[config.mk]
export PLATFORM = asap7
export DESIGN_NAME = irst_sequencer
export DESIGN_NICKNAME = d
export VERILOG_FILES = /design/src/rtl/irst_sequencer.sv
export SDC_FILE = /design/constraint.sdc
export NUM_CORES = 1
export LEC_CHECK = 0
export BUFFER_PORTS_ARGS = -buffer_cell BUFx2_ASAP7_75t_R
export CAP_MARGIN = 10
export CORE_MARGIN = 2.5
export CORE_UTILIZATION = 51
export CORNER = BC
export CTS_CLUSTER_DIAMETER = 50
export DETAILED_ROUTE_END_ITERATION = 8
export HOLD_SLACK_MARGIN = 8.0
export PLACE_DENSITY = 0.72
export SLEW_MARGIN = 20
export SYNTH_ARGS = -nofsm -noshare
export SYNTH_HDL_FRONTEND = slang
export SYNTH_SLANG_ARGS = --single-unit
[constraint.sdc]
# times in ps, capacitances in fF
create_clock -name clk -period 370 [get_ports clk]
set_input_delay 74 -clock clk [delete_from_list [all_inputs] [get_ports clk]]
set_output_delay 74 -clock clk [all_outputs]
set_load 0.5 [all_outputs]
[src/rtl/irst_sequencer.sv]
// Run controller for IF-stage fault injection: holds the host IRST configuration, arms the
// fetch stage, counts run/MIS cycles, handles timeout and abort, and resets IF_stage on recovery.
//
// state   | meaning
// --------+--------------------------------------------------------------
// IDLE    | waiting for start; results from the last run stay visible
// ARM     | one cycle: counters cleared, LFSR seeded, enable raised
// RUN     | injection active; counters and LFSR advance every cycle
// DRAIN   | enable dropped, waiting for IF_stage to clear DONE
// RECOVER | if_rst pulsed because IF_stage cannot leave the run alone
module irst_sequencer #(
    parameter logic [15:0] SEED_DEFAULT    = 16'hACE1,
    parameter logic [15:0] TIMEOUT_DEFAULT = 16'd0,
    parameter int unsigned RECOVER_CYCLES  = 2,
    parameter int unsigned DRAIN_MAX       = 8
) (
    input  logic        clk,
    input  logic        rst,
    input  logic        cfg_wr_en,
    input  logic [1:0]  cfg_addr,
    input  logic [15:0] cfg_wdata,
    input  logic        irst_done,
    input  logic        write_en,
    output logic [15:0] irst_reg_data,
    output logic [2:0]  rand_data,
    output logic        if_rst,
    output logic        busy,
    output logic [1:0]  result,
    output logic [15:0] run_cycles,
    output logic [15:0] mis_cycles,
    output logic        irq
);

    typedef enum logic [2:0] {
        S_IDLE,
        S_ARM,
        S_RUN,
        S_DRAIN,
        S_RECOVER
    } state_t;

    localparam logic [15:0] LFSR_MASK    = 16'hB400;
    localparam logic [7:0]  DRAIN_LOAD   = 8'(DRAIN_MAX - 1);
    localparam logic [7:0]  RECOVER_LOAD = 8'(RECOVER_CYCLES - 1);

    localparam logic [1:0] RES_NONE    = 2'b00;
    localparam logic [1:0] RES_PASS    = 2'b01;
    localparam logic [1:0] RES_TIMEOUT = 2'b10;
    localparam logic [1:0] RES_ABORT   = 2'b11;

    state_t      state_q;
    logic [14:0] cfg_q;
    logic [15:0] seed_q;
    logic [15:0] timeout_q;
    logic [15:0] lfsr_q;
    logic [15:0] run_q;
    logic [15:0] mis_q;
    logic [1:0]  result_q;
    logic        irq_q;
    logic [7:0]  tmr_q;

    logic [15:0] lfsr_d;
    logic [15:0] run_d;
    logic [15:0] mis_d;
    logic        cmd_wr;
    logic        cmd_start;
    logic        cmd_abort;
    logic        timeout_hit;

    // Abort takes precedence over start when both bits arrive in one write.
    assign cmd_wr    = cfg_wr_en && (cfg_addr == 2'd3);
    assign cmd_abort = cmd_wr && cfg_wdata[1];
    assign cmd_start = cmd_wr && cfg_wdata[0] && !cfg_wdata[1];

    assign lfsr_d      = {1'b0, lfsr_q[15:1]} ^ (lfsr_q[0] ? LFSR_MASK : 16'h0000);
    assign run_d       = (run_q == 16'hFFFF) ? run_q : run_q + 16'd1;
    assign mis_d       = (write_en && (mis_q != 16'hFFFF)) ? mis_q + 16'd1 : mis_q;
    assign timeout_hit = (timeout_q != 16'd0) && (run_q == timeout_q - 16'd1);

    always_ff @(posedge clk or negedge rst) begin
        if (!rst) begin
            state_q   <= S_IDLE;
            cfg_q     <= '0;
            seed_q    <= SEED_DEFAULT;
            timeout_q <= TIMEOUT_DEFAULT;
            lfsr_q    <= SEED_DEFAULT;
            run_q     <= '0;
            mis_q     <= '0;
            result_q  <= RES_NONE;
            irq_q     <= 1'b0;
            tmr_q     <= '0;
        end else begin
            irq_q <= 1'b0;

            if (cfg_wr_en && (state_q == S_IDLE)) begin
                case (cfg_addr)
                    2'd0:    cfg_q     <= cfg_wdata[14:0];
                    2'd1:    seed_q    <= (cfg_wdata == 16'd0) ? SEED_DEFAULT : cfg_wdata;
                    2'd2:    timeout_q <= cfg_wdata;
                    default: ;
                endcase
            end

            case (state_q)
                S_IDLE: begin
                    if (cmd_start) begin
                        state_q  <= S_ARM;
                        run_q    <= '0;
                        mis_q    <= '0;
                        result_q <= RES_NONE;
                        lfsr_q   <= seed_q;
                    end
                end
                S_ARM: begin
                    if (cmd_abort) begin
                        state_q  <= S_RECOVER;
                        result_q <= RES_ABORT;
                        tmr_q    <= RECOVER_LOAD;
                    end else begin
                        state_q <= S_RUN;
                    end
                end
                S_RUN: begin
                    run_q  <= run_d;
                    mis_q  <= mis_d;
                    lfsr_q <= lfsr_d;
                    if (irst_done) begin
                        state_q  <= S_DRAIN;
                        result_q <= RES_PASS;
                        tmr_q    <= DRAIN_LOAD;
                    end else if (cmd_abort) begin
                        state_q  <= S_RECOVER;
                        result_q <= RES_ABORT;
                        tmr_q    <= RECOVER_LOAD;
                    end else if (timeout_hit) begin
                        state_q  <= S_RECOVER;
                        result_q <= RES_TIMEOUT;
                        tmr_q    <= RECOVER_LOAD;
                    end
                end
                S_DRAIN: begin
                    if (!irst_done) begin
                        state_q <= S_IDLE;
                        irq_q   <= 1'b1;
                    end else if (tmr_q == 8'd0) begin
                        state_q <= S_RECOVER;
                        tmr_q   <= RECOVER_LOAD;
                    end else begin
                        tmr_q <= tmr_q - 8'd1;
                    end
                end
                S_RECOVER: begin
                    if (tmr_q == 8'd0) begin
                        state_q <= S_IDLE;
                        irq_q   <= 1'b1;
                    end else begin
                        tmr_q <= tmr_q - 8'd1;
                    end
                end
                default: state_q <= S_IDLE;
            endcase
        end
    end

    assign irst_reg_data = {(state_q == S_ARM) || (state_q == S_RUN), cfg_q};
    assign rand_data     = lfsr_q[2:0];
    assign if_rst        = (state_q == S_RECOVER);
    assign busy          = (state_q != S_IDLE);
    assign result        = result_q;
    assign run_cycles    = run_q;
    assign mis_cycles    = mis_q;
    assign irq           = irq_q;

endmodule
; ---- Yosys cells after proc, flatten, opt, wreduce, memory -nomap -nowiden
; Cells that the tools add are included.
[totals]
input_bits = 23
n_memories = 0
mem_bits_rw = 0
romBits = 0
out_inout_bits = 56
wordCells = 96
latch_bits = 0
register_bits = 109
[op_classes]
n_eq_ne = 19
mul = 0
reduce_logical = 27
bitwise = 1
shift = 0
muxes = 35
n_lt_le_gt_ge = 0
addsub = 4
n_div = 0
[ops]
columns = cell, count
row1 = 16-bit 2-to-1 mux, 6
row2 = 16-bit one-hot mux with 2 select lines, 3
row3 = 8-bit 2-to-1 mux, 7
row4 = "16-bit by 1-bit adder with 16-bit output, second input constant", 2
row5 = 8-bit one-hot mux with 4 select lines, 1
row6 = 3-bit 2-to-1 mux, 8
row7 = 16-bit equality test, 1
row8 = "16-bit equality test, second input constant", 1
row9 = 16-bit logical NOT, 1
row10 = "16-bit inequality test, second input constant", 1
row11 = 16-bit nonzero test, 1
row12 = "16-bit by 1-bit subtractor with 16-bit output, second input constant", 1
row13 = 15-bit by 16-bit bitwise XOR with 16-bit output, 1
row14 = 3-bit one-hot mux with 5 select lines, 1
row15 = "2-bit inequality test, second input constant", 6
row16 = 2-bit 2-to-1 mux, 5
row17 = 8-bit logical NOT, 1
row18 = 2-bit AND reduction, 4
row19 = 4-bit AND reduction, 2
row20 = "8-bit by 1-bit subtractor with 8-bit output, second input constant", 1
row21 = 1-bit logical AND, 7
row22 = "3-bit by 2-bit equality test with 1-bit output, second input constant", 2
row23 = 2-bit one-hot mux with 3 select lines, 1
row24 = 3-bit AND reduction, 2
row25 = 17 further kinds, 20

; ---- Logic depth before layout (Yosys ltp)
; Gate-level depths: netlist (run 1).
[depth]
ltp_word = 7
depth_mapped = 12

; ---- Worst setup path after synthesis (run 1)
; Ideal clock, no wire load.
[synth_path]
path_kind = register -> register
from = register run_q[3], in the netlist run_cycles[3]
to = register run_q[10], in the netlist run_cycles[10]
slack_ps = 74.4
stages_incl_launch_ff = 9
arrival_time_ps = 280.8
required_ps = 355.2
path_buffers = 1
path_cell_list = DFFASRHQNx1 > OR5x1 > OR5x1 > OR4x1 > OR3x2 > OAI21x1 > BUFx6f > AO21x1 > AO32x2
[synth_between]
elab_chain_cells = 3
word_cells_on_any_way = 6
[synth_lines]
columns = item, line_no
row1 = from (decl), 56  ; logic [15:0] run_q;
row2 = from (signal assigned), 124  ; run_q <= run_d;
row3 = 16-bit by 1-bit adder with 16-bit output / 16-bit equality test (equally long branches), 76  ; assign run_d = (run_q == 16'hFFFF) ? run_q : run_q + 16'd1;
row4 = 16-bit 2-to-1 mux / 2-bit inequality test (equally long branches), n/a
row5 = 16-bit one-hot mux with 2 select lines / 3-bit AND reduction (equally long branches), n/a
; Parallel ways exist; a longest one is shown, timed or not. The select of a mux whose other input is x is not followed.
; A chain may end at the register's enable or synchronous reset.

; ---- Final worst setup path (run 1)
[layout_path]
from = register state_q[1]
to = output irst_reg_data[15]
[layout_between]
elab_chain_cells = 2
word_cells_on_any_way = 3
[layout_lines]
columns = item, line_no
row1 = from (decl), 51  ; state_t state_q;
row2 = from (signal assigned), 82  ; state_q <= S_IDLE;
row3 = from (signal assigned), 107  ; state_q <= S_ARM;
row4 = from (signal assigned), 116  ; state_q <= S_RECOVER;
row5 = 3-bit by 1-bit equality test with 1-bit output / 3-bit by 2-bit equality test with 1-bit output (equally long branches), 165  ; assign irst_reg_data = {(state_q == S_ARM) || (state_q == S_RUN), cfg_q};
row6 = 1-bit logical OR *, 165
row7 = to (decl), 24  ; output logic [15:0] irst_reg_data,
; Mark *: on every way between the ends. The rest lies on a longest branch, timed or not.

==> flow_summary.yaml, run 1 <==
pwr:
  seqPwrFrac_pct: 52.2
  switching_share_pct: 29.7
  p_switching_w: 0.000181
  p_leak_nw: 63.1
  power.density_nw_per_um2: 5600
  clkPwrFrac_pct: 42.1
  ir_worst_vdd_mv: 2.39
  internal-power_w: 0.000429
  p_comb_share_pct: 5.7
critical_path:
  critPathLaunchType: "register"
  worst-path-max-fanout: 29
  cp-end-kind: "output port"
  r2r_start: "run_cycles[3]$_DFFE_PN0P_"
  worstRegToRegCells: 7
  cp.required_ps: 296
  worstSetupPathType: "register to output port"
  rr_endpoint: "run_cycles[1]$_DFFE_PN0P_"
  rrSetupSlack_ps: 44
  worst_ep_arrival_time_ps: 281
grt:
  grtUsageTotal_pct: 7.31
  grt_pass1_wl_um: 3320
  m2_usage_pct: 16.7
  first_global_vias: 6267
  grt_max_degree: 66
  grt_overflow: 0
  gr-max-usage-layer: "M2"
  grt_use_m4_pct: 3.00
  use_m3_pct: 14.2
final_layout:
  final_cell_mix: "DFFASRHQNx1, TIEHIx1, AO21x1"
  final_cells: 969
  multiInputGateArea_um2: 47.2
  ff_latch_area_um2: 41.3
  synthToLayoutAreaGrowth_pct: 13.6
  finalNetCount: 887
  drive_above_1_share_pct: 24.5
  diodes: 0
  fillCellCount: 984
placement:
  place_congestion: 0.571
  port_buffers: 78
  dp_hpwl_um: 1620
  dpl.cell_count: 953
yosys:
  ys_types: 37
  ys_seq_area_share_pct: 43.1
  ys_warn_count: 1
  syn-instance-count: 702
  synth_area_um2: 95.8
  synth_seq_cells: 109
  avgSynthCellArea_um2: 0.136
  postSynth.asyncResetShare_pct: 100
  synthFlopType: "DFFASRHQNx1"
hold_path:
  hold_class: "input pin to register"
  hp-start: "irst_done"
  hold_end: "irq$_DFF_PN0_"
  hold_depth: 2
clocking:
  clk_latency_ps: 51
  cts_max_path_buffers: 2
  postCtsSetupBuffers: 0
  cts_buffers: 9
  cts.hold.buffers_added: 0
  ctsRootBufferMaster: "BUFx4"
  cts-htree-levels: 3
  tritoncts: "built"
  ctsResizeCount: 0
  clock-sinks: 109
  clk_pin_slew_worst_paths_ps: 24
detailed_routing:
  vias: 7098
  dr.pass1.iters: 4
  drtIter0Drc: 177
  vias_per_cell: 7.33
  drtAntennaViolNets: 0
  routedWlPerCell_um: 2.19
  drc: 0
  totalWireLength_um: 2130
timing:
  drv_slew: 0
  fin_crit_sh_pct: 96.0
  worst_slew_pin_slew_ps: 164
  setup_violations: 0
  setup-tns-final_ps: 0
  maxSlewHeadroom_pct: 48.7
  min_period_ps: 355
  rsz0062_at_grt: "no"
  fin_worst_skew_ps: 3.92
  clock.fmax_mhz: 2810
  finalHoldViolCount: 0
die:
  num_rows: 50
  start_util_pct: 52.0
  die-area_um2: 350
  pin_count: 79
  core_um2: 184
  die_width_um: 18.7
  die_h_um: 18.7
run:
  max-cap-violations: 0
run_status:
  status: "finished clean"
-- worst max-delay path by stage --
stage                                    from                          to  slack (ps)
global placement    run_cycles[3]$_DFFE_PN0P_   run_cycles[1]$_DFFE_PN0P_          54
global route           state_q[1]$_DFFE_PN0P_           irst_reg_data[15]           4
floorplan           run_cycles[3]$_DFFE_PN0P_  run_cycles[10]$_DFFE_PN0P_          74
CTS                    state_q[1]$_DFFE_PN0P_           irst_reg_data[15]          11
detailed placement  run_cycles[3]$_DFFE_PN0P_   run_cycles[1]$_DFFE_PN0P_          49
finish                 state_q[1]$_DFFE_PN0P_           irst_reg_data[15]          15
-- flip-flops by register name (all words and copies together), names as in the netlist --
name,flops
cfg_q,15
irq,1
lfsr_q,16
mis_cycles,16
result,2
run_cycles,16
seed_q,16
state_q,3
timeout_q,16
tmr_q,8
-- per-layer routing --
metal	up-vias	wire, µm
M7	-	0
M6	0	0
M5	0	62
M4	49	270
M3	488	1020
M2	3934	776
M1	2627	-
-- critical path: stages, from the launching register on --
cell         delay [ps]
DFFASRHQNx1          72
INVx1                65
AND2x2               51
OR2x2                28
BUFx2                13
-- stage by stage --
stage	setup slack, ps	power [W]	util, %	hold WS [ps]	instance area, µm²
detailed placement	49.2	0.000363	58.0	39.4	107
finish	14.7	0.000609	59.0	33.8	109
global placement	54.2	0.000363	58.0	39.4	107
CTS	11.3	0.000611	59.0	31.9	109
global route	3.70	0.000627	59.0	30.3	109
floorplan	74.4	0.000341	-	38.0	101
-- final cells by class --
type	instances	area share, %
Sequential cell	109	37.9
Inverter	87	3.49
Tie cell	109	4.38
Clock inverter	3	0.495
Timing Repair Buffer	88	6.35
Clock buffer	13	1.35
Multi-Input combinational cell	460	43.3
Tap cell	100	2.68
-- synthesized netlist by cell type (13+ instances only) --
| master | count | area (µm²) |
|---|---|---|
| DFFASRHQNx1 | 109 | 41.3 |
| AO21x1 | 98 | 8.57 |
| INVx1 | 87 | 3.81 |
| NOR2x1 | 77 | 6.74 |
| BUFx2 | 39 | 2.84 |
| AND3x1 | 25 | 2.19 |
| NAND2x1 | 23 | 2.01 |
| OR3x1 | 23 | 2.01 |
| OA21x2 | 22 | 2.25 |
| OR2x2 | 20 | 1.75 |
| AND4x1 | 18 | 1.84 |
| AND2x2 | 17 | 1.49 |
| AOI21x1 | 14 | 1.63 |
| OAI21x1 | 13 | 1.52 |
-- power groups by stage --
stage	sequential [W]	combinational [W]	clock [W]
3_3_place_gp	0.000329	0.0000338	0
2_1_floorplan	0.000329	0.0000121	0
3_5_place_dp	0.000329	0.0000341	0
4_1_cts	0.000318	0.0000340	0.000259
5_1_grt	0.000318	0.0000368	0.000272
6_report	0.000318	0.0000345	0.000257
-- cells by family (layout without fill, tap and decap cells) --
logic type | after synthesis | count (layout) | synth area share (%)
AOI/OAI and AO/OA | 203 | 203 | 22.7
xor gates and xnor gates | 21 | 21 | 3.51
buffers and inverters | 132 | 191 | 7.61
DFF | 109 | 109 | 43.1
other | 1 | 109 | 0.0456
and+or+nand+nor | 236 | 236 | 23.0
Power figures use the tool's default switching activity.
==> run 2, diff against run 1 <==
--- a/config.mk
+++ b/config.mk
@@ -14,6 +14,7 @@
 export DETAILED_ROUTE_END_ITERATION = 8
 export HOLD_SLACK_MARGIN = 8.0
 export PLACE_DENSITY = 0.72
+export RECOVER_POWER = 25
 export SLEW_MARGIN = 20
 export SYNTH_ARGS = -nofsm -noshare
 export SYNTH_HDL_FRONTEND = slang
==> run 2 against run 1 <==
Net effect:
- sequential share of layout area increased by 0.13 points
- sequential cell count unchanged
- power decreased by 0.21%
- die area unchanged
- largest cell class unchanged
- maximum frequency decreased by 0.34%
==> flow_summary.yaml, run 2 (synthesis results as in run 1) <==
clocking:
  clk_latency_ps: 51
  cts_buffers: 9
  ctsResizeCount: 0
  clk_pin_slew_worst_paths_ps: 24
  clock-sinks: 109
  cts_max_path_buffers: 2
  tritoncts: "built"
  cts-htree-levels: 3
  postCtsSetupBuffers: 0
  ctsRootBufferMaster: "BUFx4"
  cts.hold.buffers_added: 0
critical_path:
  worst-path-max-fanout: 29
  cp-end-kind: "output port"
  rrSetupSlack_ps: 44
  rr_endpoint: "run_cycles[1]$_DFFE_PN0P_"
  worstSetupPathType: "register to output port"
  worstRegToRegCells: 7
  setup.worst_path.end: "irst_reg_data[15]"
  critPathLaunchType: "register"
  cp.required_ps: 296
  startpoint: "state_q[1]$_DFFE_PN0P_"
  worst_ep_arrival_time_ps: 283
  r2r_start: "run_cycles[3]$_DFFE_PN0P_"
timing:
  fin_worst_skew_ps: 3.79
  setup_violations: 0
  clock.fmax_mhz: 2800
  drv_slew: 0
  min_period_ps: 357
  rsz0062_at_grt: "no"
  fin_crit_sh_pct: 96.4
  finalHoldViolCount: 0
  setup-tns-final_ps: 0
  worst_slew_pin_slew_ps: 263
  maxSlewHeadroom_pct: 17.9
placement:
  place_congestion: 0.571
  port_buffers: 78
  dp_hpwl_um: 1620
final_layout:
  final_cell_mix: "DFFASRHQNx1, TIEHIx1, AO21x1"
  fillCellCount: 987
  synthToLayoutAreaGrowth_pct: 13.3
  ff_latch_area_um2: 41.3
  multiInputGateArea_um2: 47.2
  finalNetCount: 887
  drive_above_1_share_pct: 24.5
  diodes: 0
  finish.utilization_pct: 58.8
detailed_routing:
  dr.pass1.iters: 4
  drtAntennaViolNets: 0
  drtIter0Drc: 212
  totalWireLength_um: 2130
  drc: 0
  vias: 7114
  routedWlPerCell_um: 2.19
  vias_per_cell: 7.34
die:
  start_util_pct: 52.0
  core_um2: 184
  die_h_um: 18.7
  num_rows: 50
  die-area_um2: 350
  pin_count: 79
  die_width_um: 18.7
grt:
  use_m3_pct: 14.2
  grt_use_m4_pct: 3.00
  m2_usage_pct: 16.7
  grt_pass1_wl_um: 3320
  grtUsageTotal_pct: 7.31
  grt_overflow: 0
  grt_max_degree: 66
  gr-max-usage-layer: "M2"
  first_global_vias: 6267
hold_path:
  hold_class: "input pin to register"
run_status:
  status: "finished clean"
run:
  max-cap-violations: 0
pwr:
  ir_worst_vdd_mv: 2.39
  p_leak_nw: 62.6
  power.density_nw_per_um2: 5600
[run 2: cell count changes in the layout (fill, tap and decap cells not counted)]
| cell | before | now |
|---|---|---|
| BUFx24 | 1 | 0 |
| BUFx3 | 9 | 8 |
| BUFx2 | 80 | 82 |
[run 2: how the worst min path moves through the flow]
stage                                     start  cells past startpoint                     to
after floorplan           result[0]$_DFFE_PN0P_                      1  result[0]$_DFFE_PN0P_
after global placement    result[0]$_DFFE_PN0P_                      1  result[0]$_DFFE_PN0P_
after detailed placement  result[0]$_DFFE_PN0P_                      1  result[0]$_DFFE_PN0P_
after CTS                             irst_done                      2          irq$_DFF_PN0_
after global routing                  irst_done                      2          irq$_DFF_PN0_
final                                 irst_done                      2          irq$_DFF_PN0_
[run 2: through the flow]
| stage | std cells | instance area [µm²] | total power, W | setup WS, ps | hold WS (ps) |
|---|---|---|---|---|---|
| floorplan | 810 | 101 | 0.000341 | 74.4 | 38.0 |
| global placement | 953 | 107 | 0.000363 | 54.2 | 39.4 |
| detailed placement | 953 | 107 | 0.000363 | 49.2 | 39.4 |
| CTS | 969 | 109 | 0.000611 | 11.3 | 31.9 |
| global route | 969 | 109 | 0.000625 | 3.70 | 30.3 |
| finish | 969 | 109 | 0.000608 | 13.5 | 33.8 |
[run 2: routing by layer]
| metal | vias up | share of wire [%] | wire [µm] |
|---|---|---|---|
| M6 | 0 | 0 | 0 |
| M4 | 47 | 13 | 278 |
| M5 | 0 | 2.8 | 59 |
| M3 | 492 | 48 | 1020 |
| M7 | - | 0 | 0 |
| M2 | 3948 | 36 | 764 |
| M1 | 2627 | - | - |
[run 2: area by class of cell]
cell class | instances | area share [%]
clock buffer | 13 | 1.36
clock inverter | 3 | 0.497
inverter | 87 | 3.51
multi-input combinational | 460 | 43.5
sequential | 109 | 38.1
tap | 100 | 2.69
tie | 109 | 4.39
timing repair buffer | 88 | 6.02
[run 2: critical path, stage by stage (launching register included)]
cell,delay [ps]
DFFASRHQNx1,73
INVx1,65
AND2x2,51
OR2x2,27
BUFx2,13
[run 2: report_power, final]
group	total (W)	switching (W)	leakage (nW)	internal (W)
registers	0.000319	0	12.8	0.000319
logic	0.0000324	0.0000271	48.4	0.00000523
clock network	0.000257	0.000154	1.41	0.000103
total	0.000608	0.000181	62.6	0.000427
==> run 3, diff against run 2 <==
==> constraint.sdc (replaced) <==
# times in ps, capacitances in fF
create_clock -name clk -period 420 [get_ports clk]
set_input_delay 84 -clock clk [delete_from_list [all_inputs] [get_ports clk]]
set_output_delay 84 -clock clk [all_outputs]
set_load 0.5 [all_outputs]
==> run 3 against run 2 <==
Net effect:
- clock skew increased by 0.32 ps
- largest power group unchanged
- non-clock buffer count fell by 1
- clock power decreased by 12%
- via count decreased by 0.79%
- critical path depth increased by 4
- hold slack gained 6.1 ps
==> flow_summary.yaml, run 3 (synthesis results as in run 1) <==
grt:
  m2_usage_pct: 16.7
  grt_pass1_wl_um: 3280
  use_m3_pct: 13.9
  grtUsageTotal_pct: 7.19
  grt_overflow: 0
  grt_max_degree: 46
  grt_use_m4_pct: 3.07
  gr-max-usage-layer: "M2"
  first_global_vias: 6406
timing:
  rsz0062_at_grt: "no"
  fin_crit_sh_pct: 79.6
  maxSlewHeadroom_pct: 40.5
  min_period_ps: 334
  setup-tns-final_ps: 0
  finalHoldViolCount: 0
  fin_worst_skew_ps: 4.12
  clock.fmax_mhz: 2990
  drv_slew: 0
  worst_slew_pin_slew_ps: 190
  setup_violations: 0
die:
  num_rows: 50
  die_h_um: 18.7
  die_width_um: 18.7
  start_util_pct: 52.0
  core_um2: 184
  die-area_um2: 350
  pin_count: 79
final_layout:
  finalNetCount: 886
  diodes: 0
  fillCellCount: 958
  final_cell_mix: "DFFASRHQNx1, TIEHIx1, AO21x1"
  finish.utilization_pct: 58.8
  synthToLayoutAreaGrowth_pct: 13.1
  drive_above_1_share_pct: 24.3
critical_path:
  worstSetupPathType: "register to register"
  r2r_start: "timeout_q[2]$_DFFE_PN0P_"
  cp-end-kind: "register"
  worstRegToRegCells: 8
  cp.required_ps: 459
  startpoint: "timeout_q[2]$_DFFE_PN0P_"
  worst_ep_arrival_time_ps: 373
  critPathLaunchType: "register"
  worst-path-max-fanout: 19
  rrSetupSlack_ps: 86
  rr_endpoint: "tmr_q[6]$_DFFE_PN0P_"
hold_path:
  hold_end: "result[0]$_DFFE_PN0P_"
  hold_depth: 1
  hold_class: "register to register"
  hp-start: "result[0]$_DFFE_PN0P_"
pwr:
  p_switching_w: 0.000160
  internal-power_w: 0.000376
  ir_worst_vdd_mv: 2.19
  p_comb_share_pct: 5.4
  seqPwrFrac_pct: 52.3
  p_leak_nw: 62.5
  switching_share_pct: 29.8
  clkPwrFrac_pct: 42.2
  power.density_nw_per_um2: 4940
clocking:
  clk_latency_ps: 51
  ctsResizeCount: 0
  clock-sinks: 109
  tritoncts: "built"
  cts_buffers: 9
  ctsRootBufferMaster: "BUFx4"
  clk_pin_slew_worst_paths_ps: 24
  postCtsSetupBuffers: 0
  cts.hold.buffers_added: 0
  cts_max_path_buffers: 2
  cts-htree-levels: 3
detailed_routing:
  vias_per_cell: 7.30
  drtIter0Drc: 245
  drc: 0
  drtAntennaViolNets: 0
  routedWlPerCell_um: 2.19
  totalWireLength_um: 2120
  dr.pass1.iters: 4
  vias: 7058
placement:
  port_buffers: 78
  place_congestion: 0.569
  dp_hpwl_um: 1610
run_status:
  status: "finished clean"
run:
  max-cap-violations: 0
## run 3: changes by cell type in the layout (fill, tap and decap cells not counted)
cell | previous run | this run
BUFx12 | 1 | 2
BUFx3 | 8 | 7
INVx3 | 0 | 3
BUFx2 | 82 | 80
INVx5 | 1 | 0
BUFx8 | 1 | 0
INVx4 | 1 | 0
## run 3: per-stage QoR
stage | cell area, µm² | instances | power [W] | hold WS [ps] | worst slack (ps)
finish | 108 | 967 | 0.000536 | 39.9 | 85.6
global route | 108 | 967 | 0.000549 | 40.2 | 77.9
CTS | 108 | 967 | 0.000536 | 40.1 | 87.1
detailed placement | 107 | 952 | 0.000319 | 39.5 | 88.8
global placement | 107 | 952 | 0.000319 | 39.4 | 94.3
floorplan | 101 | 810 | 0.000300 | 38.0 | 124
## run 3: critical path, cell delays in order, from the launching register on
cell,delay [ps]
DFFASRHQNx1,62
AND4x1,74
AND4x1,38
XOR2x2,21
OA22x2,19
AND3x1,12
AO21x1,30
OAI21x1,30
OA31x2,29
## run 3: layout make-up
type                       instances  area, µm²  share of cell area [%]
sequential                       109       41.3                    38.1
tie                              109       4.77                    4.40
timing repair buffer              87       6.44                    5.95
clock inverter                     4      0.569                   0.525
tap                              100       2.92                    2.69
clock buffer                      11       1.39                    1.28
inverter                          87       3.81                    3.51
multi-input combinational        460       47.2                    43.5
## run 3: power groups by stage
stage | Clock (W) | Combinational, W | Sequential (W)
final | 0.000226 | 0.0000292 | 0.000280
after global routing | 0.000237 | 0.0000313 | 0.000280
after CTS | 0.000227 | 0.0000292 | 0.000280
after detailed placement | 0 | 0.0000292 | 0.000290
after global placement | 0 | 0.0000290 | 0.000290
after floorplan | 0 | 0.0000107 | 0.000290
## run 3: layer usage
metal,wire (µm),part of all wire (%)
M2,789,37
M3,1020,48
M4,254,12
M5,51,2.4
M6,0,0
M7,0,0
## run 3: how the worst max path moves through the flow
stage / to / cells after the start
after global routing: tmr_q[6]$_DFFE_PN0P_ / 8
after detailed placement: tmr_q[3]$_DFFE_PN0P_ / 8
after floorplan: run_cycles[10]$_DFFE_PN0P_ / 8
after global placement: tmr_q[3]$_DFFE_PN0P_ / 8
after CTS: tmr_q[3]$_DFFE_PN0P_ / 8
final: tmr_q[6]$_DFFE_PN0P_ / 8
